## src/rtl/mips_ctrl_pkg.sv

```systemverilog
// Shared constants for the multicycle MIPS control unit: opcodes, state codes, mux keys.
// Optional feature macro: CONTROLE_ADDI_EN (adds ST_ADDI_EXEC / ST_ADDI_WB behaviour).
package mips_ctrl_pkg;

    localparam logic [5:0] OP_RTYPE = 6'b000000;
    localparam logic [5:0] OP_LW    = 6'b100011;
    localparam logic [5:0] OP_SW    = 6'b101011;
    localparam logic [5:0] OP_BEQ   = 6'b000100;
    localparam logic [5:0] OP_J     = 6'b000010;
    localparam logic [5:0] OP_ADDI  = 6'b001000;

    // FETCH is all-zero so the forced-zero estado during reset reads as FETCH
    localparam logic [3:0] ST_FETCH     = 4'd0;
    localparam logic [3:0] ST_DECODE    = 4'd1;
    localparam logic [3:0] ST_MEM_ADDR  = 4'd2;
    localparam logic [3:0] ST_MEM_READ  = 4'd3;
    localparam logic [3:0] ST_MEM_WB    = 4'd4;
    localparam logic [3:0] ST_MEM_WRITE = 4'd5;
    localparam logic [3:0] ST_EXEC_R    = 4'd6;
    localparam logic [3:0] ST_R_WB      = 4'd7;
    localparam logic [3:0] ST_BRANCH    = 4'd8;
    localparam logic [3:0] ST_JUMP      = 4'd9;
    localparam logic [3:0] ST_ADDI_EXEC = 4'd10;
    localparam logic [3:0] ST_ADDI_WB   = 4'd11;

    localparam logic [1:0] ALU_ADD   = 2'b00;
    localparam logic [1:0] ALU_SUB   = 2'b01;
    localparam logic [1:0] ALU_FUNCT = 2'b10;

    localparam logic [1:0] SRCB_B      = 2'd0;
    localparam logic [1:0] SRCB_FOUR   = 2'd1;
    localparam logic [1:0] SRCB_IMM    = 2'd2;
    localparam logic [1:0] SRCB_IMM_SH = 2'd3;

    localparam logic [1:0] PCSRC_ALU    = 2'd0;
    localparam logic [1:0] PCSRC_ALUOUT = 2'd1;
    localparam logic [1:0] PCSRC_JUMP   = 2'd2;

    typedef struct packed {
        logic       pc_write;
        logic       pc_write_cond;
        logic       i_or_d;
        logic       mem_read;
        logic       mem_write;
        logic       ir_write;
        logic       mem_to_reg;
        logic       reg_dst;
        logic       reg_write;
        logic       alu_src_a;
        logic [1:0] alu_src_b;
        logic [1:0] alu_op;
        logic [1:0] pc_source;
    } ctrl_t;

endpackage

```

## src/rtl/controle_saidas.sv

```systemverilog
// Combinational state -> control-word decoder for the multicycle MIPS control unit.
// Optional feature macro: CONTROLE_ADDI_EN (decodes the ADDI_EXEC / ADDI_WB states).
module controle_saidas
    import mips_ctrl_pkg::*;
#(
    parameter int STATE_W = 4
) (
    input  logic [STATE_W-1:0] estado,
    output ctrl_t              ctrl
);

    always_comb begin
        ctrl = '0;
        case (estado)
            STATE_W'(ST_FETCH): begin
                ctrl.mem_read  = 1'b1;
                ctrl.ir_write  = 1'b1;
                ctrl.alu_src_a = 1'b0;
                ctrl.alu_src_b = SRCB_FOUR;
                ctrl.alu_op    = ALU_ADD;
                ctrl.pc_source = PCSRC_ALU;
                ctrl.pc_write  = 1'b1;
            end
            STATE_W'(ST_DECODE): begin
                ctrl.alu_src_a = 1'b0;
                ctrl.alu_src_b = SRCB_IMM_SH;
                ctrl.alu_op    = ALU_ADD;
            end
            STATE_W'(ST_MEM_ADDR): begin
                ctrl.alu_src_a = 1'b1;
                ctrl.alu_src_b = SRCB_IMM;
                ctrl.alu_op    = ALU_ADD;
            end
            STATE_W'(ST_MEM_READ): begin
                ctrl.mem_read = 1'b1;
                ctrl.i_or_d   = 1'b1;
            end
            STATE_W'(ST_MEM_WB): begin
                ctrl.reg_write  = 1'b1;
                ctrl.mem_to_reg = 1'b1;
                ctrl.reg_dst    = 1'b0;
            end
            STATE_W'(ST_MEM_WRITE): begin
                ctrl.mem_write = 1'b1;
                ctrl.i_or_d    = 1'b1;
            end
            STATE_W'(ST_EXEC_R): begin
                ctrl.alu_src_a = 1'b1;
                ctrl.alu_src_b = SRCB_B;
                ctrl.alu_op    = ALU_FUNCT;
            end
            STATE_W'(ST_R_WB): begin
                ctrl.reg_write  = 1'b1;
                ctrl.reg_dst    = 1'b1;
                ctrl.mem_to_reg = 1'b0;
            end
            STATE_W'(ST_BRANCH): begin
                ctrl.alu_src_a     = 1'b1;
                ctrl.alu_src_b     = SRCB_B;
                ctrl.alu_op        = ALU_SUB;
                ctrl.pc_write_cond = 1'b1;
                ctrl.pc_source     = PCSRC_ALUOUT;
            end
            STATE_W'(ST_JUMP): begin
                ctrl.pc_write  = 1'b1;
                ctrl.pc_source = PCSRC_JUMP;
            end
`ifdef CONTROLE_ADDI_EN
            STATE_W'(ST_ADDI_EXEC): begin
                ctrl.alu_src_a = 1'b1;
                ctrl.alu_src_b = SRCB_IMM;
                ctrl.alu_op    = ALU_ADD;
            end
            STATE_W'(ST_ADDI_WB): begin
                ctrl.reg_write  = 1'b1;
                ctrl.reg_dst    = 1'b0;
                ctrl.mem_to_reg = 1'b0;
            end
`endif
            default: ctrl = '0;
        endcase
    end

endmodule

```

## src/rtl/controle_multiciclo.sv

```systemverilog
// Moore FSM control unit for the multicycle MIPS datapath: state register, next-state, opcode latch.
// Optional feature macro: CONTROLE_ADDI_EN (adds addi via ADDI_EXEC -> ADDI_WB).
module controle_multiciclo
    import mips_ctrl_pkg::*;
#(
    parameter int OP_W    = 6,
    parameter int STATE_W = 4
) (
    input  logic               clock,
    input  logic               reset,
    input  logic [OP_W-1:0]    opcode,
    output logic               pc_write,
    output logic               pc_write_cond,
    output logic               i_or_d,
    output logic               mem_read,
    output logic               mem_write,
    output logic               ir_write,
    output logic               mem_to_reg,
    output logic               reg_dst,
    output logic               reg_write,
    output logic               alu_src_a,
    output logic [1:0]         alu_src_b,
    output logic [1:0]         alu_op,
    output logic [1:0]         pc_source,
    output logic               illegal_op,
    output logic [STATE_W-1:0] estado
);

    logic [STATE_W-1:0] estado_q;
    logic [STATE_W-1:0] estado_d;
    logic [OP_W-1:0]    op_q;
    logic               op_unknown;
    ctrl_t              ctrl;
    ctrl_t              ctrl_g;

    always_comb begin
        estado_d   = STATE_W'(ST_FETCH);
        op_unknown = 1'b0;
        case (estado_q)
            STATE_W'(ST_FETCH):     estado_d = STATE_W'(ST_DECODE);
            STATE_W'(ST_DECODE): begin
                if (opcode == OP_W'(OP_LW) || opcode == OP_W'(OP_SW))
                    estado_d = STATE_W'(ST_MEM_ADDR);
                else if (opcode == OP_W'(OP_RTYPE))
                    estado_d = STATE_W'(ST_EXEC_R);
                else if (opcode == OP_W'(OP_BEQ))
                    estado_d = STATE_W'(ST_BRANCH);
                else if (opcode == OP_W'(OP_J))
                    estado_d = STATE_W'(ST_JUMP);
`ifdef CONTROLE_ADDI_EN
                else if (opcode == OP_W'(OP_ADDI))
                    estado_d = STATE_W'(ST_ADDI_EXEC);
`endif
                else
                    op_unknown = 1'b1;
            end
            // Decided from the latched opcode so IR changes after DECODE are ignored
            STATE_W'(ST_MEM_ADDR):
                estado_d = (op_q == OP_W'(OP_LW)) ? STATE_W'(ST_MEM_READ) : STATE_W'(ST_MEM_WRITE);
            STATE_W'(ST_MEM_READ):  estado_d = STATE_W'(ST_MEM_WB);
            STATE_W'(ST_MEM_WB):    estado_d = STATE_W'(ST_FETCH);
            STATE_W'(ST_MEM_WRITE): estado_d = STATE_W'(ST_FETCH);
            STATE_W'(ST_EXEC_R):    estado_d = STATE_W'(ST_R_WB);
            STATE_W'(ST_R_WB):      estado_d = STATE_W'(ST_FETCH);
            STATE_W'(ST_BRANCH):    estado_d = STATE_W'(ST_FETCH);
            STATE_W'(ST_JUMP):      estado_d = STATE_W'(ST_FETCH);
`ifdef CONTROLE_ADDI_EN
            STATE_W'(ST_ADDI_EXEC): estado_d = STATE_W'(ST_ADDI_WB);
            STATE_W'(ST_ADDI_WB):   estado_d = STATE_W'(ST_FETCH);
`endif
            default:                estado_d = STATE_W'(ST_FETCH);
        endcase
    end

    always_ff @(posedge clock) begin
        if (reset) begin
            estado_q <= STATE_W'(ST_FETCH);
            op_q     <= '0;
        end else begin
            estado_q <= estado_d;
            if (estado_q == STATE_W'(ST_DECODE))
                op_q <= opcode;
        end
    end

    controle_saidas #(
        .STATE_W (STATE_W)
    ) u_saidas (
        .estado (estado_q),
        .ctrl   (ctrl)
    );

    // Reset masks every output combinationally so no strobe escapes in the reset cycle
    assign ctrl_g        = reset ? '0 : ctrl;
    assign pc_write      = ctrl_g.pc_write;
    assign pc_write_cond = ctrl_g.pc_write_cond;
    assign i_or_d        = ctrl_g.i_or_d;
    assign mem_read      = ctrl_g.mem_read;
    assign mem_write     = ctrl_g.mem_write;
    assign ir_write      = ctrl_g.ir_write;
    assign mem_to_reg    = ctrl_g.mem_to_reg;
    assign reg_dst       = ctrl_g.reg_dst;
    assign reg_write     = ctrl_g.reg_write;
    assign alu_src_a     = ctrl_g.alu_src_a;
    assign alu_src_b     = ctrl_g.alu_src_b;
    assign alu_op        = ctrl_g.alu_op;
    assign pc_source     = ctrl_g.pc_source;
    assign illegal_op    = ~reset & op_unknown;
    assign estado        = reset ? '0 : estado_q;

endmodule

```

## config.mk

```make
export PLATFORM = ihp-sg13g2
export DESIGN_NAME = controle_multiciclo
export DESIGN_NICKNAME = d
export VERILOG_FILES = /design/src/rtl/mips_ctrl_pkg.sv /design/src/rtl/controle_saidas.sv /design/src/rtl/controle_multiciclo.sv
export SDC_FILE = /design/constraint.sdc
export NUM_CORES = 1
export LEC_CHECK = 0
export BUFFER_PORTS_ARGS = -buffer_cell sg13g2_buf_4
export CORE_MARGIN = 20
export CORE_UTILIZATION = 27
export CTS_CLUSTER_DIAMETER = 40
export DETAILED_ROUTE_END_ITERATION = 12
export GPL_TIMING_DRIVEN = 0
export HOLD_SLACK_MARGIN = 0.12
export PLACE_DENSITY = 0.54
export SLEW_MARGIN = 20
export SYNTH_ARGS = -nofsm -noshare
export SYNTH_HDL_FRONTEND = slang
export SYNTH_SLANG_ARGS = --single-unit
```

## constraint.sdc

```tcl
create_clock -name clock -period 1.13 [get_ports clock]
set_clock_uncertainty 0.15 [all_clocks]
set_input_delay 0.0565 -clock clock [delete_from_list [all_inputs] [get_ports clock]]
set_output_delay 0.0565 -clock clock [all_outputs]
set_load 0.1 [all_outputs]
```

## ihp-sg13g2_excerpts/config.mk

```make
# Excerpt of ihp-sg13g2/config.mk
# A value set with ?= is a default, which the design's own settings replace.
export DONT_USE_CELLS += \
sg13g2_lgcp_1 \
sg13g2_sighold \
sg13g2_slgcp_1 \
sg13g2_dfrbp_2
export MIN_ROUTING_LAYER    ?= Metal2
export MAX_ROUTING_LAYER    ?= Metal5
```

## ihp-sg13g2_excerpts/tech.lef

```lef
# Excerpt of ihp-sg13g2/lef/sg13g2_tech.lef
LAYER Metal2
  TYPE ROUTING ;
  DIRECTION VERTICAL ;
  PITCH 0.48 ;
  WIDTH 0.20 ;
END Metal2
LAYER Metal3
  TYPE ROUTING ;
  DIRECTION HORIZONTAL ;
  PITCH 0.42 ;
  WIDTH 0.20 ;
END Metal3
LAYER Metal4
  TYPE ROUTING ;
  DIRECTION VERTICAL ;
  PITCH 0.48 ;
  WIDTH 0.20 ;
END Metal4
LAYER Metal5
  TYPE ROUTING ;
  DIRECTION HORIZONTAL ;
  PITCH 0.42 ;
  WIDTH 0.20 ;
END Metal5
# Excerpt of ihp-sg13g2/lef/sg13g2_stdcell.lef
SITE CoreSite
  CLASS CORE ;
  SIZE 0.48 BY 3.78 ;
END CoreSite
```

## ihp-sg13g2_excerpts/setRC.tcl

```tcl
# Excerpt of ihp-sg13g2/setRC.tcl
# Resistance in kohm and capacitance in pF, per um of wire. Final timing uses extracted values instead.
set_layer_rc -layer Metal2 -resistance 2.53519E-03 -capacitance 1.69121E-04
set_layer_rc -layer Metal3 -resistance 1.54329E-03 -capacitance 1.82832E-04
set_layer_rc -layer Metal4 -resistance 6.31424E-04 -capacitance 1.66454E-04
set_layer_rc -layer Metal5 -resistance 6.84051E-04 -capacitance 8.57431E-05
set_wire_rc -signal -resistance 2.07259E-03 -capacitance 1.73072E-04
set_wire_rc -clock -resistance 2.48603E-03 -capacitance 1.44812E-04
```

## ihp-sg13g2_excerpts/cells.lib

```liberty
/* Parts of the Liberty data used for synthesis and timing (excerpt, values as in the source).
   Cells: for some kinds of gate, the type with the most instances after synthesis of the first run.
   It also covers part of the worst setup path after synthesis of the first run. Delay tables are
   given for some arcs of that path. Everything else is left out. */
/* ihp-sg13g2/lib/sg13g2_stdcell_typ_1p20V_25C.lib */
library (sg13g2_stdcell_typ_1p20V_25C) {
  delay_model : table_lookup;
  capacitive_load_unit (1,pf);
  leakage_power_unit : "1pW";
  time_unit : "1ns";
  voltage_unit : "1V";
  nom_temperature : 25;
  nom_voltage : 1.2;
  operating_conditions (sg13g2_stdcell_typ_1p20V_25C) {
    process : 1;
    temperature : 25;
    voltage : 1.2;
  }
  lu_table_template (TIMING_DELAY_7x7ds1) {
    variable_1 : input_net_transition;
    variable_2 : total_output_net_capacitance;
  }
  cell (sg13g2_dfrbpq_1) {
    area : 48.9888;
    cell_leakage_power : 510.516;
    pin (Q) {
      direction : "output";
      function : "IQ";
    }
    pin (CLK) {
      direction : "input";
      capacitance : 0.00276968;
    }
    pin (D) {
      direction : "input";
      capacitance : 0.00141962;
    }
    pin (RESET_B) {
      direction : "input";
      capacitance : 0.00508666;
    }
    ff (IQ,IQN) {
      clear : "RESET_B'";
      clocked_on : "CLK";
      next_state : "D";
    }
  }
  cell (sg13g2_nand2_1) {
    area : 7.2576;
    cell_leakage_power : 81.2456;
    pin (Y) {
      direction : "output";
      function : "!(A*B)";
      timing () {
        related_pin : "B";
        timing_sense : negative_unate;
        timing_type : combinational;
        cell_fall (TIMING_DELAY_7x7ds1) {
          index_1 ("0.0186, 0.0966, 0.174, 0.3294, 0.6408, 1.263, 2.5074");
          index_2 ("0.001, 0.0234, 0.039, 0.0648, 0.108, 0.18, 0.3");
          values ( \
            "0.0350609, 0.128175, 0.191859, 0.297118, 0.473446, 0.766725, 1.25585", \
            "0.0596944, 0.16506, 0.229528, 0.335047, 0.5114, 0.805367, 1.2942", \
            "0.0739712, 0.196359, 0.264002, 0.370969, 0.547623, 0.84148, 1.33094", \
            "0.0923331, 0.247586, 0.323694, 0.43819, 0.618674, 0.913244, 1.40263", \
            "0.116725, 0.327295, 0.421046, 0.55329, 0.750662, 1.05624, 1.54838", \
            "0.151386, 0.445147, 0.56843, 0.735453, 0.970356, 1.31214, 1.83084", \
            "0.202186, 0.606791, 0.781096, 1.00635, 1.30755, 1.72415, 2.31785" \
          );
        }
      }
    }
    pin (A) {
      direction : "input";
      capacitance : 0.00288593;
    }
    pin (B) {
      direction : "input";
      capacitance : 0.00297812;
    }
  }
  cell (sg13g2_nor2_1) {
    area : 7.2576;
    cell_leakage_power : 82.9235;
    pin (Y) {
      direction : "output";
      function : "!(A+B)";
    }
    pin (A) {
      direction : "input";
      capacitance : 0.00304068;
    }
    pin (B) {
      direction : "input";
      capacitance : 0.00291906;
    }
  }
  cell (sg13g2_nor4_1) {
    area : 10.8864;
    pin (Y) {
      direction : "output";
      function : "!(A+B+C+D)";
      timing () {
        related_pin : "D";
        timing_sense : negative_unate;
        timing_type : combinational;
        cell_rise (TIMING_DELAY_7x7ds1) {
          index_1 ("0.0186, 0.0966, 0.174, 0.3294, 0.6408, 1.263, 2.5074");
          index_2 ("0.001, 0.0234, 0.039, 0.0648, 0.108, 0.18, 0.3");
          values ( \
            "0.0712824, 0.340684, 0.524092, 0.827121, 1.33399, 2.17858, 3.58569", \
            "0.0957404, 0.36616, 0.550425, 0.854404, 1.36177, 2.2068, 3.61504", \
            "0.114737, 0.393262, 0.577371, 0.881373, 1.38924, 2.23396, 3.64324", \
            "0.142229, 0.450934, 0.636209, 0.939482, 1.44672, 2.29249, 3.70033", \
            "0.181979, 0.553765, 0.752806, 1.06226, 1.56895, 2.41377, 3.82111", \
            "0.239627, 0.705366, 0.941185, 1.28362, 1.81035, 2.65385, 4.05714", \
            "0.326447, 0.919395, 1.21411, 1.62979, 2.23262, 3.13332, 4.55137" \
          );
        }
      }
    }
    pin (A) {
      direction : "input";
      capacitance : 0.00298675;
    }
    pin (B) {
      direction : "input";
      capacitance : 0.003003;
    }
    pin (C) {
      direction : "input";
      capacitance : 0.00297233;
    }
    pin (D) {
      direction : "input";
      capacitance : 0.00283259;
    }
  }
}
```

# [Yosys cells after proc, flatten, opt, wreduce, memory -nomap -nowiden]
# Index checks and enable logic that the tools add are counted.
[classes] bitwise_logic=2 div=0 n_eq_ne=14 n_lt_le_gt_ge=0 mux=22 n_shift=0 multipliers=0 reduce_logical=6 addsub=0
[op_table] op="case mux 5 bit (5 select lines)" n=1
[op_table] op="two-way mux 4 bit" n=5
[op_table] op="case mux 4 bit (5 select lines)" n=1
[op_table] op="== test 6 bit, second input constant" n=3
[op_table] op="== test 4 x 3 -> 1 bit, second input constant" n=4
[op_table] op="two-way mux 16 bit" n=1
[op_table] op="two-way mux 1 bit" n=11
[op_table] op="== test 4 x 2 -> 1 bit, second input constant" n=2
[op_table] op="== test 4 bit, second input constant" n=2
[op_table] op="== test 6 x 2 -> 1 bit, second input constant" n=1
[op_table] op="== test 6 x 3 -> 1 bit, second input constant" n=1
[op_table] op="zero test 6 bit" n=1
[op_table] op="case mux 3 bit (2 select lines)" n=1
[op_table] op="OR reduction 2 bit" n=3
[op_table] op="== test 4 x 1 -> 1 bit, second input constant" n=1
[op_table] op="zero test 4 bit" n=1
[op_table] op="case mux 2 bit (2 select lines)" n=1
[op_table] op="two-way mux 3 bit" n=1
[op_table] op="bitwise AND 1 bit" n=1
[op_table] op="logical OR 1 bit" n=1
[op_table] op="inverter 1 bit" n=1
[word_totals] wordCells=46 latch_bits=0 regBits=10 n_memories=0 output_inout_bits=21 inputBits=8 mem_bits_ro=0 ramBits=0

# [Depth between registers and ports, before layout]
# Gate-level depths: netlist of the first run.
[depth] word_depth=7 mapped_depth=6 mapped_depth_nobuf=4

# [Modules after synthesis]
# From an unflattened synthesis of the first run, not the netlist that was laid out.
[hier_totals] hier_cells=112 area_unflattened_um2=1478.7
[by_module_without_submodules] mod="controle_multiciclo" seq_area_each_um2=489.9 instances=1 cells_each=83 area_per_inst_um2=1150.3
[by_module_without_submodules] mod="controle_saidas" seq_area_each_um2=0.0 instances=1 cells_each=29 area_per_inst_um2=328.4

# [Worst setup path after synthesis of the first run]
# OpenSTA, ideal clock, no wires.
[synth_path] path_type="register to output" start="register estado_q[2]" end="output alu_op[0]" t_required_ps=923 arrival_time_ps=2233 stages_incl_launch_ff=5 setup_slack_ps=-1310 n_path_buf=1 path_cell_list="dfrbpq_1 > inv_1 > nand2_1 > nor4_1 > buf_1"
[synth_between] elab_chain_len=3 elab_cells_between_ends=7 cone_classes="eq/ne (4); mux (2); reduce/logical (1)"
[synth_rtl] item="from (decl)" line_no="controle_multiciclo.sv:29" source="logic [STATE_W-1:0] estado_q;"
[synth_rtl] item="from (signal assigned)" line_no="controle_multiciclo.sv:77" source="estado_q <= STATE_W'(ST_FETCH);"
[synth_rtl] item="from (signal assigned)" line_no="controle_multiciclo.sv:80" source="estado_q <= estado_d;"
[synth_rtl] item="== test 4 bit, or another cell as far along" line_no="controle_saidas.sv:14" source="case (estado)"
[synth_rtl] item="case mux 5 bit (5 select lines) *" line_no="controle_saidas.sv:14"
[synth_rtl] item="two-way mux 16 bit *" line_no="controle_multiciclo.sv:94" source="assign ctrl_g = reset ? '0 : ctrl;"
[synth_rtl] item="to (decl)" line_no="controle_multiciclo.sv:23" source="output logic [1:0] alu_op,"
# Every way passes the cells marked *; elsewhere a longest branch is shown, timed or not.

# [Worst setup path in the final report of the first run]
[layout_path] start="input opcode[4]" end="output illegal_op"
[layout_between] elab_chain_len=7 elab_cells_between_ends=12 cone_classes="eq/ne (4); mux (5); bitwise (1); reduce/logical (2)"
[layout_rtl] item="from (decl)" line_no="controle_multiciclo.sv:11" source="input logic [OP_W-1:0] opcode,"
[layout_rtl] item="== test 6 x 2 -> 1 bit" line_no="controle_multiciclo.sv:48" source="else if (opcode == OP_W'(OP_J))"
[layout_rtl] item="two-way mux 1 bit" line_no="controle_multiciclo.sv:48"
[layout_rtl] item="two-way mux 1 bit" line_no="controle_multiciclo.sv:46" source="else if (opcode == OP_W'(OP_BEQ))"
[layout_rtl] item="two-way mux 1 bit" line_no="controle_multiciclo.sv:44" source="else if (opcode == OP_W'(OP_RTYPE))"
[layout_rtl] item="two-way mux 1 bit *" line_no="controle_multiciclo.sv:42" source="if (opcode == OP_W'(OP_LW) || opcode == OP_W'(OP_SW))"
[layout_rtl] item="two-way mux 1 bit *" line_no="controle_multiciclo.sv:39" source="case (estado_q)"
[layout_rtl] item="bitwise AND 1 bit *" line_no="controle_multiciclo.sv:108" source="assign illegal_op = ~reset & op_unknown;"
[layout_rtl] item="to (decl)" line_no="controle_multiciclo.sv:25" source="output logic illegal_op,"
# Marks and branches as above.

# [Use of the excerpt's cells after synthesis of the first run]
[synth_cell_usage] lib_cell="nand2_1" n=18 area_um2=130.6
[synth_cell_usage] lib_cell="dfrbpq_1" n=10 area_um2=489.9
[synth_cell_usage] lib_cell="nor2_1" n=10 area_um2=72.6
[synth_cell_usage] lib_cell="nor4_1" n=3 area_um2=32.7
[synth_cell_usage] lib_cell="types not in the excerpt (27)" n=60 area_um2=611.5
[synth_cell_usage] lib_cell="total" n=101 area_um2=1337.2

# [Slew, load and delay along the worst setup path after synthesis of the first run]
# OpenSTA, ideal clock, no wires.
[synth_path_start] path_type="register to output" launch_clk_at_ns=0.0000
[synth_path_arcs] lib_cell="dfrbpq_1" pins="CLK -> Q" edges="rise -> fall" in_slew_ns=0.0000 fanout=7 output_load_pF=0.0223 cell_delay_ns=0.1973
[synth_path_arcs] lib_cell="inv_1" pins="A -> Y" edges="fall -> rise" in_slew_ns=0.0754 fanout=4 output_load_pF=0.0126 cell_delay_ns=0.0765
[synth_path_arcs] lib_cell="nand2_1" pins="B -> Y" edges="rise -> fall" in_slew_ns=0.0676 fanout=3 output_load_pF=0.0083 cell_delay_ns=0.0835
[synth_path_arcs] lib_cell="nor4_1" pins="D -> Y" edges="fall -> rise" in_slew_ns=0.0695 fanout=3 output_load_pF=0.1046 cell_delay_ns=1.3120
[synth_path_arcs] lib_cell="buf_1" pins="A -> X" edges="rise -> rise" in_slew_ns=1.7461 fanout=1 output_load_pF=0.1000 cell_delay_ns=0.5642
[synth_path_end] arrival_time_ns=2.2335 t_required_ns=0.9235 setup_slack_ns=-1.3100

==> results of run 1 <==
[timing repair]
action | 4_1_cts | 5_1_grt
pin swaps | 11 | 12
hold endpoints to repair | 10 | 5
setup buffers | 31 | 8
gates resized for setup | 27 | 17
endpoints found under the setup margin | 28 | 29
[placed cells by master, fill, tap and decap left out, types with 7 or more instances in the layout]
master	count
a21oi_1	8
buf_1	17
buf_2	10
buf_4	19
buf_8	16
dlygate4sd3_1	7
nand2_1	15
nor2_2	9
nor3_2	7
tiehi	10
[worst max path at each step]
stage                                       from  cells past startpoint         end
after floorplan           estado_q[2]$_SDFF_PP0_                      4   alu_op[0]
after global placement    estado_q[2]$_SDFF_PP0_                      6  illegal_op
after detailed placement  estado_q[0]$_SDFF_PP0_                      7  illegal_op
after CTS                 estado_q[3]$_SDFF_PP0_                      6  illegal_op
after global routing      estado_q[3]$_SDFF_PP0_                      5  illegal_op
final                                  opcode[4]                      5  illegal_op
[sequential cells by signal, indices dropped and copies added (netlist names)]
signal and cells:
op_q 6, estado_q 4
[metal layers]
layer / up-vias / part of all wire
Metal1: 485 / -
Metal2: 389 / 0.60
Metal3: 10 / 0.39
Metal4: 0 / 0.0075
Metal5: - / 0
[power by group]
part	total (mW)	internal, mW	switching [mW]
combinational	0.246	0.108	0.139
sequential	0.504	0.498	0.00575
clock	0.172	0.0973	0.0743
[cells by family after synthesis]
kind of cell / after synthesis / share of synthesized area
other cells: 1 / 0.00543
compound gates: 12 / 0.0855
flops: 10 / 0.366
mux: 1 / 0.0149
xor+xnor: 3 / 0.0326
simple gates: 60 / 0.407
buf+inv: 14 / 0.0882
[worst min-delay path, delay by kind of cell]
kind | cells | cell delay, ns
AO/OA/AOI/OAI | 1 | 0.05
buffers and inverters | 1 | 0.07
AND/OR/NAND/NOR | 1 | 0.03
[stage by stage]
step | setup TNS, ns | setup WS (ns) | area (um2) | util | power [mW]
final | -0.378 | -0.0657 | 2680 | 0.595 | 0.922
after global routing | -1.48 | -0.133 | 2680 | 0.595 | 0.954
after CTS | -1.14 | -0.101 | 2590 | 0.575 | 0.917
after detailed placement | -2.35 | -0.298 | 2020 | 0.448 | 0.698
after global placement | -0.0741 | -0.0740 | 1990 | 0.441 | 0.693
after floorplan | -2.95 | -0.491 | 1580 | - | 0.638
[cell type report]
cell class	count	area share
inverter	6	0.0203
timing repair buffer	65	0.399
multi-input combinational	76	0.317
tie	10	0.0271
buffer	6	0.0352
sequential	10	0.185
clock buffer	3	0.0162
==> flow_summary_export.csv, run 1 <==
group,metric,value,unit
hold_path,min_to,"op_q[5]$_SDFFE_PP0P_",
critical_path,arrival,0.99,ns
grt,antenna_found_initial,0,
hold_path,min-delay-start,"opcode[5]",
timing,drv_fanout,0,
drt,wl,3990,um
final_layout,final_nets,186,
drt,metal3_length,1570,um
timing,setup_viol,15,
clock_tree,clk_path_buf_depth,2,
hold_path,min_path_type,"in2reg",
logic_synthesis,synthFlopType,"dfrbpq_1",
die,die_h,110,um
timing,fmax,836,MHz
place,place_congestion,0.509,
pwr,static-leakage-power,142,nW
clock_tree,cts.htree.levels,1,
drt,drtIter0Drc,54,
drt,vias,884,
timing,rsz0062_at_grt,"yes",
logic_synthesis,synth_seq_area_share,0.366,
logic_synthesis,yosysTopAreaCellShare,0.366,
status,violations,"hold timing, setup timing",
critical_path,cp_num_buf_inv,3,
pwr,powerDensity,344,nW/um2
critical_path,crit_family,"buffers and inverters",
drt,wl_metal4,30,um
place,io_buffer_count,28,
final_layout,stdcell_count,176,
drt,wire_per_inst,22.6,um
timing,fin_ws,-0.0657,ns
logic_synthesis,syn-cell-area,1340,um2
clock_tree,postCtsHoldBufs,7,
timing,worst_pin_slew,0.197,ns
logic_synthesis,synthTopCellsByCount,"nand2_1 (18), dfrbpq_1 (10), nor2_1 (10), a21oi_1 (8), nor3_1 (7)",
grt,use_metal4,0,
logic_synthesis,synth.most_common_cell,"nand2_1",
grt,overflow,0,
logic_synthesis,yosysWarnings,1,
critical_path,critPathSlowestCell,"dlygate4sd3_1",
die,fp.dieArea,12200,um2
logic_synthesis,syn_inst,101,
die,fp.dieW,110,um
critical_path,reg2reg_to,"op_q[1]$_SDFFE_PP0P_",
timing,final_hold_viol_count,3,
critical_path,rr_startpoint,"estado_q[0]$_SDFF_PP0_",
die,num_rows,17,
die,n_tap_cell,0,
place,dp.cells,142,
grt,grt_util_metal3,0.0688,
timing,holdWs,-0.0795,ns
clock_tree,cts_tree,"done",
timing,timing.slew.headroom,0.921,
critical_path,crit_fanout,4,
clock_tree,path_clk_slew,0.04,ns
critical_path,critPathMaxStageDelay,0.41,ns
die,ioPinCount,29,
critical_path,r2r_slack,-0.02,ns
drt,vias_per_cell,5.02,
timing,timing.final.crit_share,1.06,
final_layout,syn2layout_area_growth,101,%
critical_path,reg2reg_depth,8,
clock_tree,numClockSinks,10,
logic_synthesis,synth.area.top_cells,"dfrbpq_1 (37%), nand2_1 (9.8%), a21oi_1 (5.4%)",
pwr,vdd_drop_max,1.72,mV
place,dp.final_hpwl,2810,um
status,status,"complete, but fails checks",
grt,grt_pass1_vias,924,
clock_tree,insertion_delay,0.17,ns
drt,wl_metal2,2380,um
final_layout,seq_area,497,um2
grt,metal2_usage,0.119,
drt,drt-pass1-iter-count,4,
critical_path,startpoint_type,"input pin",
clock_tree,cts_made_buffers,3,
grt,grt_pass1_wl,6110,um
final_layout,nFillCells,248,
critical_path,endpoint_kind,"primary output",
timing,fin_crit,1.20,ns
hold_path,hold_depth,3,
logic_synthesis,synth.distinct_cells,31,
drt,drc,0,
final_layout,multi_input_area,849,um2
final_layout,drive_gt1_frac,0.500,
critical_path,critical_path.cell_chain,"buf_4 > dlygate4sd3_1 > nor2_2 > a221oi_1 > buf_8",
die,core_area,4500,um2
run,cap_violations,0,
grt,grt_use_total,0.0454,
drt,ant_nets,0,
critical_path,worst_ep_required_time,0.92,ns
timing,drv_slew,0,
logic_synthesis,ys_ff_latch,10,
clock_tree,cts-root-buf,"buf_4",
final_layout,n_antenna_cell,0,
grt,grt_max_degree,9,
critical_path,critPathKind,"in2out",
logic_synthesis,synth_top_area_cell,"dfrbpq_1",
grt,busiest_layer,"Metal2",
die,start_util,0.297,
logic_synthesis,syn_avg_cell_area,13.2,um2
No activity file was read; power rests on OpenSTA's default activity.
==> run 2: changes to the inputs <==
- GPL_TIMING_DRIVEN: 0 -> unset
- SETUP_SLACK_MARGIN: unset -> 0.02
==> run 2 against run 1 <==
Net effect: the flow still finishes with violations (hold timing, setup timing); sequential cell count unchanged; clock power increased by 15%; via count decreased by 2.0%; fmax increased by 0.94%; critical path type is now reg2out; critical endpoint unchanged; largest cell class unchanged; highest routed layer unchanged.
==> flow_summary_export.csv, run 2 (synthesized netlist as in run 1, its figures left out) <==
group,metric,value,unit
status,status,"complete, but fails checks",
status,violations,"hold timing, setup timing",
timing,worst_pin_slew,0.216,ns
die,start_util,0.297,
timing,holdWs,-0.0879,ns
die,core_area,4500,um2
clock_tree,numClockSinks,10,
place,dp.cells,140,
timing,fin_crit,1.18,ns
critical_path,rr_startpoint,"estado_q[2]$_SDFF_PP0_",
pwr,static-leakage-power,152,nW
timing,final_hold_viol_count,5,
timing,timing.slew.headroom,0.914,
final_layout,regMostFlops,"op_q",
critical_path,critPathKind,"reg2out",
critical_path,critPathMaxStageDelay,0.21,ns
clock_tree,clk_path_buf_depth,2,
hold_path,min-delay-start,"opcode[0]",
critical_path,worst_ep_required_time,0.92,ns
final_layout,final_nets,173,
critical_path,r2r_slack,0.09,ns
critical_path,cp_num_buf_inv,1,
drt,vias_per_cell,5.28,
die,fp.dieW,110,um
critical_path,reg2reg_depth,6,
pwr,switching_power,229,uW
place,dp.final_hpwl,2740,um
die,n_tap_cell,0,
timing,drv_fanout,0,
drt,drtIter0Drc,50,
final_layout,final_common_cell,"buf_4",
critical_path,crit_family,"simple AND/OR/NAND/NOR gates",
timing,rsz0062_at_grt,"yes",
final_layout,nFillCells,258,
critical_path,reg2reg_to,"op_q[3]$_SDFFE_PP0P_",
clock_tree,cts.htree.levels,1,
timing,fmax,844,MHz
critical_path,arrival,0.98,ns
pwr,powerDensity,378,nW/um2
clock_tree,cts_tree,"done",
critical_path,crit_fanout,4,
final_layout,largest_reg_flops,6,
final_layout,mostFrequentLayoutCells,"buf_4 (18), buf_8 (16), buf_1 (14), nand2_1 (13), tiehi (10)",
timing,setup_viol,6,
drt,ant_nets,0,
pwr,swShare,0.247,
final_layout,fin_area,2450,um2
critical_path,startpoint_type,"register",
die,die_h,110,um
hold_path,min_path_type,"in2reg",
clock_tree,insertion_delay,0.17,ns
run,cap_violations,0,
final_layout,top_regs,"op_q: 6 flops, estado_q: 4 flops",
critical_path,endpoint_kind,"primary output",
critical_path,critPathSlowestCell,"dfrbpq_2",
critical_path,critical_path.cell_chain,"or2_1 > nor2_2 > nand2_2 > a221oi_1 > buf_8",
grt,grt_pass1_wl,5750,um
die,fp.dieArea,12200,um2
drt,metal3_length,1490,um
pwr,vdd_drop_max,5.51,mV
timing,timing.final.crit_share,1.05,
place,dpl_cell_area,1950,um2
final_layout,syn2layout_area_growth,83.4,%
timing,drv_slew,0,
grt,grt_use_total,0.0435,
drt,drt-pass1-iter-count,4,
pwr,clock_power_share,0.212,
hold_path,hold_depth,3,
grt,grt_max_degree,9,
place,io_buffer_count,28,
pwr,p_seq_frac,0.542,
die,ioPinCount,29,
drt,wire_per_inst,22.9,um
die,num_rows,17,
final_layout,n_antenna_cell,0,
drt,vias,866,
hold_path,min_to,"op_q[0]$_SDFFE_PP0P_",
drt,drc,0,
grt,grt_pass1_vias,903,
clock_tree,path_clk_slew,0.04,ns
clock_tree,cts-root-buf,"buf_4",
drt,wl,3760,um
timing,fin_ws,-0.0546,ns
place,dp_slack,0.0670,ns
grt,overflow,0,
critical_path,worstSetupPathDepth,5,
clock_tree,cts_made_buffers,3,
drt,wl_metal4,63,um
grt,antenna_found_initial,0,
pwr,comb_power_share,0.246,
place,place_congestion,0.508,
drt,wl_metal2,2200,um
final_layout,stdcell_count,164,
pwr,internal_power,698,uW
final_layout,drive_gt1_frac,0.482,
-- run 2: final cells by class --
cell class / count / area, um2 / share of cell area
clock buffer: 4 / 50.8 / 0.0207
inverter: 6 / 54.4 / 0.0222
multi-input combinational: 76 / 846 / 0.345
sequential: 10 / 497 / 0.203
tie: 10 / 72.6 / 0.0296
timing repair buffer: 58 / 933 / 0.380
-- run 2: power groups by stage --
stage	Combinational, mW	Clock, mW	Sequential [mW]
4_1_cts	0.212	0.205	0.504
2_1_floorplan	0.132	0	0.506
6_report	0.228	0.197	0.503
3_3_place_gp	0.182	0	0.509
3_5_place_dp	0.182	0	0.509
5_1_grt	0.243	0.220	0.503
-- run 2: worst register-to-register path: cells and delay by family, from the launching register on --
family,cells,stage delay (ns)
AOI/OAI and AO/OA,1,0.07
DFF,1,0.21
and+or+nand+nor,3,0.28
buffers and inverters,2,0.21
-- run 2: stage by stage --
stage | total power, mW | utilization | setup TNS, ns
2_1_floorplan | 0.638 | - | -2.95
3_3_place_gp | 0.691 | 0.432 | 0
3_5_place_dp | 0.691 | 0.432 | 0
4_1_cts | 0.922 | 0.520 | -0.119
5_1_grt | 0.966 | 0.545 | -0.958
6_report | 0.928 | 0.545 | -0.146
-- run 2: repair_timing --
action,4_1_cts,5_1_grt
pin swaps,6,8
setup buffers,13,3
hold endpoints to repair,10,10
hold buffers,2,5
gates resized for setup,26,8
endpoints found under the setup margin,17,25
-- run 2: routing by layer --
| metal | global-route usage | share of wire |
|---|---|---|
| Metal5 | 0 | 0 |
| Metal2 | 0.118 | 0.59 |
| Metal3 | 0.0630 | 0.40 |
| Metal4 | 0 | 0.017 |
-- run 2: worst max-delay path by stage --
| stage | from | end |
|---|---|---|
| 2_1_floorplan | estado_q[2]$_SDFF_PP0_ | alu_op[0] |
| 3_3_place_gp | estado_q[3]$_SDFF_PP0_ | ir_write |
| 3_5_place_dp | estado_q[3]$_SDFF_PP0_ | ir_write |
| 4_1_cts | estado_q[2]$_SDFF_PP0_ | illegal_op |
| 5_1_grt | estado_q[3]$_SDFF_PP0_ | illegal_op |
| 6_report | estado_q[2]$_SDFF_PP0_ | illegal_op |
==> run 3: changes to the inputs <==
- GPL_TIMING_DRIVEN: unset -> 0
- RECOVER_POWER: unset -> 50
==> run 3 against run 2 <==
Net effect: the flow still finishes with violations (hold timing, setup timing); sequential share of layout area shrank 1.9 points; routed wire length grew 6.8%; worst hold slack gained 0.010 ns; total power grew 0.85%; final area grew 10%; setup slack lost 0.031 ns; global-route usage grew 0.35 points; fmax shrank 2.5%; core utilization grew 5.7 points; non-clock buffer count grew 10; largest power group unchanged; highest routed layer unchanged.
==> flow_summary_export.csv, run 3 (synthesized netlist as in run 1, its figures left out) <==
group,metric,value,unit
critical_path,startpoint_type,"register",
critical_path,critPathKind,"reg2out",
final_layout,final_nets,183,
pwr,internal_power,712,uW
final_layout,seq_area,497,um2
drt,drtIter0Drc,58,
final_layout,largest_reg_flops,6,
drt,wl,4010,um
die,die_h,110,um
final_layout,nFillCells,248,
hold_path,min_path_type,"in2reg",
status,status,"complete, but fails checks",
clock_tree,cts.htree.levels,1,
drt,wire_per_inst,23.2,um
die,start_util,0.297,
pwr,static-leakage-power,142,nW
die,fp.dieW,110,um
drt,vias,886,
final_layout,drive_gt1_frac,0.503,
timing,holdWs,-0.0775,ns
timing,drv_fanout,0,
pwr,comb_power_share,0.277,
timing,final_hold_viol_count,2,
grt,overflow,0,
grt,antenna_found_initial,0,
drt,vias_per_cell,5.12,
clock_tree,cts_tree,"done",
final_layout,regMostFlops,"op_q",
grt,grt_pass1_vias,928,
place,dp.cells,142,
run,cap_violations,0,
final_layout,final_core_util,0.602,
final_layout,syn2layout_area_growth,103,%
final_layout,mostFrequentLayoutCells,"buf_4 (19), buf_8 (17), nand2_1 (15), buf_1 (14), tiehi (10)",
final_layout,final_common_cell,"buf_4",
drt,wl_metal4,107,um
drt,metal3_length,1580,um
final_layout,n_antenna_cell,0,
final_layout,fin_area,2710,um2
pwr,swShare,0.239,
clock_tree,clk_path_buf_depth,2,
timing,timing.slew.headroom,0.914,
timing,rsz0062_at_grt,"yes",
place,dp.final_hpwl,2820,um
pwr,clock_power_share,0.186,
timing,worst_pin_slew,0.215,ns
place,dpl_cell_area,2020,um2
grt,grt_pass1_wl,6340,um
timing,fin_ws,-0.0852,ns
final_layout,top_regs,"op_q: 6 flops, estado_q: 4 flops",
die,fp.dieArea,12200,um2
critical_path,worst_ep_required_time,0.92,ns
clock_tree,cts-root-buf,"buf_4",
clock_tree,cts_made_buffers,3,
status,violations,"hold timing, setup timing",
die,num_rows,17,
timing,setup_viol,21,
die,n_tap_cell,0,
drt,drc,0,
clock_tree,postCtsHoldBufs,7,
place,io_buffer_count,28,
timing,tns,-1.03,ns
final_layout,stdcell_count,173,
critical_path,arrival,1.01,ns
critical_path,crit_fanout,5,
pwr,p_seq_frac,0.537,
critical_path,endpoint_kind,"primary output",
drt,ant_nets,0,
pwr,powerDensity,345,nW/um2
timing,timing.final.crit_share,1.08,
drt,wl_metal2,2330,um
final_layout,multi_input_area,847,um2
grt,grt_max_degree,9,
clock_tree,insertion_delay,0.17,ns
clock_tree,path_clk_slew,0.04,ns
timing,fmax,823,MHz
pwr,switching_power,223,uW
place,place_congestion,0.508,
grt,grt_use_total,0.0469,
timing,drv_slew,0,
pwr,vdd_drop_max,2.93,mV
clock_tree,numClockSinks,10,
drt,drt-pass1-iter-count,4,
die,core_area,4500,um2
die,ioPinCount,29,
timing,fin_crit,1.22,ns
[run 3: layout make-up]
class / instances / area share
Inverter: 6 / 0.0201
Buffer: 7 / 0.0435
Clock buffer: 3 / 0.0161
Sequential cell: 10 / 0.184
Multi-Input combinational cell: 76 / 0.313
Timing Repair Buffer: 61 / 0.397
Tie cell: 10 / 0.0268
[run 3: what timing repair did]
action	in CTS	in global routing
hold endpoints to repair	10	5
cloned	0	0
pin swaps	10	6
setup buffers	35	4
gates resized for setup	33	10
setup endpoints to repair	29	31
[run 3: power by group through the flow]
stage / registers [mW] / clock network (mW) / logic (mW)
2_1_floorplan: 0.506 / 0 / 0.132
5_1_grt: 0.503 / 0.190 / 0.275
3_5_place_dp: 0.507 / 0 / 0.191
6_report: 0.503 / 0.174 / 0.259
4_1_cts: 0.502 / 0.179 / 0.249
3_3_place_gp: 0.507 / 0 / 0.185
[run 3: routing by layer]
| metal | vias up | part of all wire | track usage |
|---|---|---|---|
| Metal1 | 480 | - | - |
| Metal2 | 387 | 0.58 | 0.128 |
| Metal3 | 19 | 0.39 | 0.0680 |
| Metal4 | 0 | 0.027 | 0 |
| Metal5 | - | 0 | 0 |
[run 3: critical path, cell delays in order (launching register included)]
cell and delay, ns:
dfrbpq_2 0.21, nor2_1 0.19, nand2_2 0.08, buf_4 0.11
nor3_2 0.07, buf_4 0.18
[run 3: path summary, 6_finish.rpt]
kind / startpoint / slack [ns] / depth (start not counted) / end
setup / recovery: estado_q[3]$_SDFF_PP0_ / -0.09 / 5 / reg_dst
setup reg to reg: estado_q[0]$_SDFF_PP0_ / -0.06 / 9 / op_q[1]$_SDFFE_PP0P_
hold reg to reg: op_q[2]$_SDFFE_PP0P_ / 0.15 / 2 / op_q[2]$_SDFFE_PP0P_
hold / removal: opcode[3] / -0.08 / 3 / op_q[3]$_SDFFE_PP0P_
[run 3: through the flow]
stage | total power, mW | worst slack [ns]
floorplan | 0.638 | -0.491
global placement | 0.693 | -0.0741
detailed placement | 0.698 | -0.291
CTS | 0.929 | -0.0979
global route | 0.968 | -0.146
finish | 0.936 | -0.0852
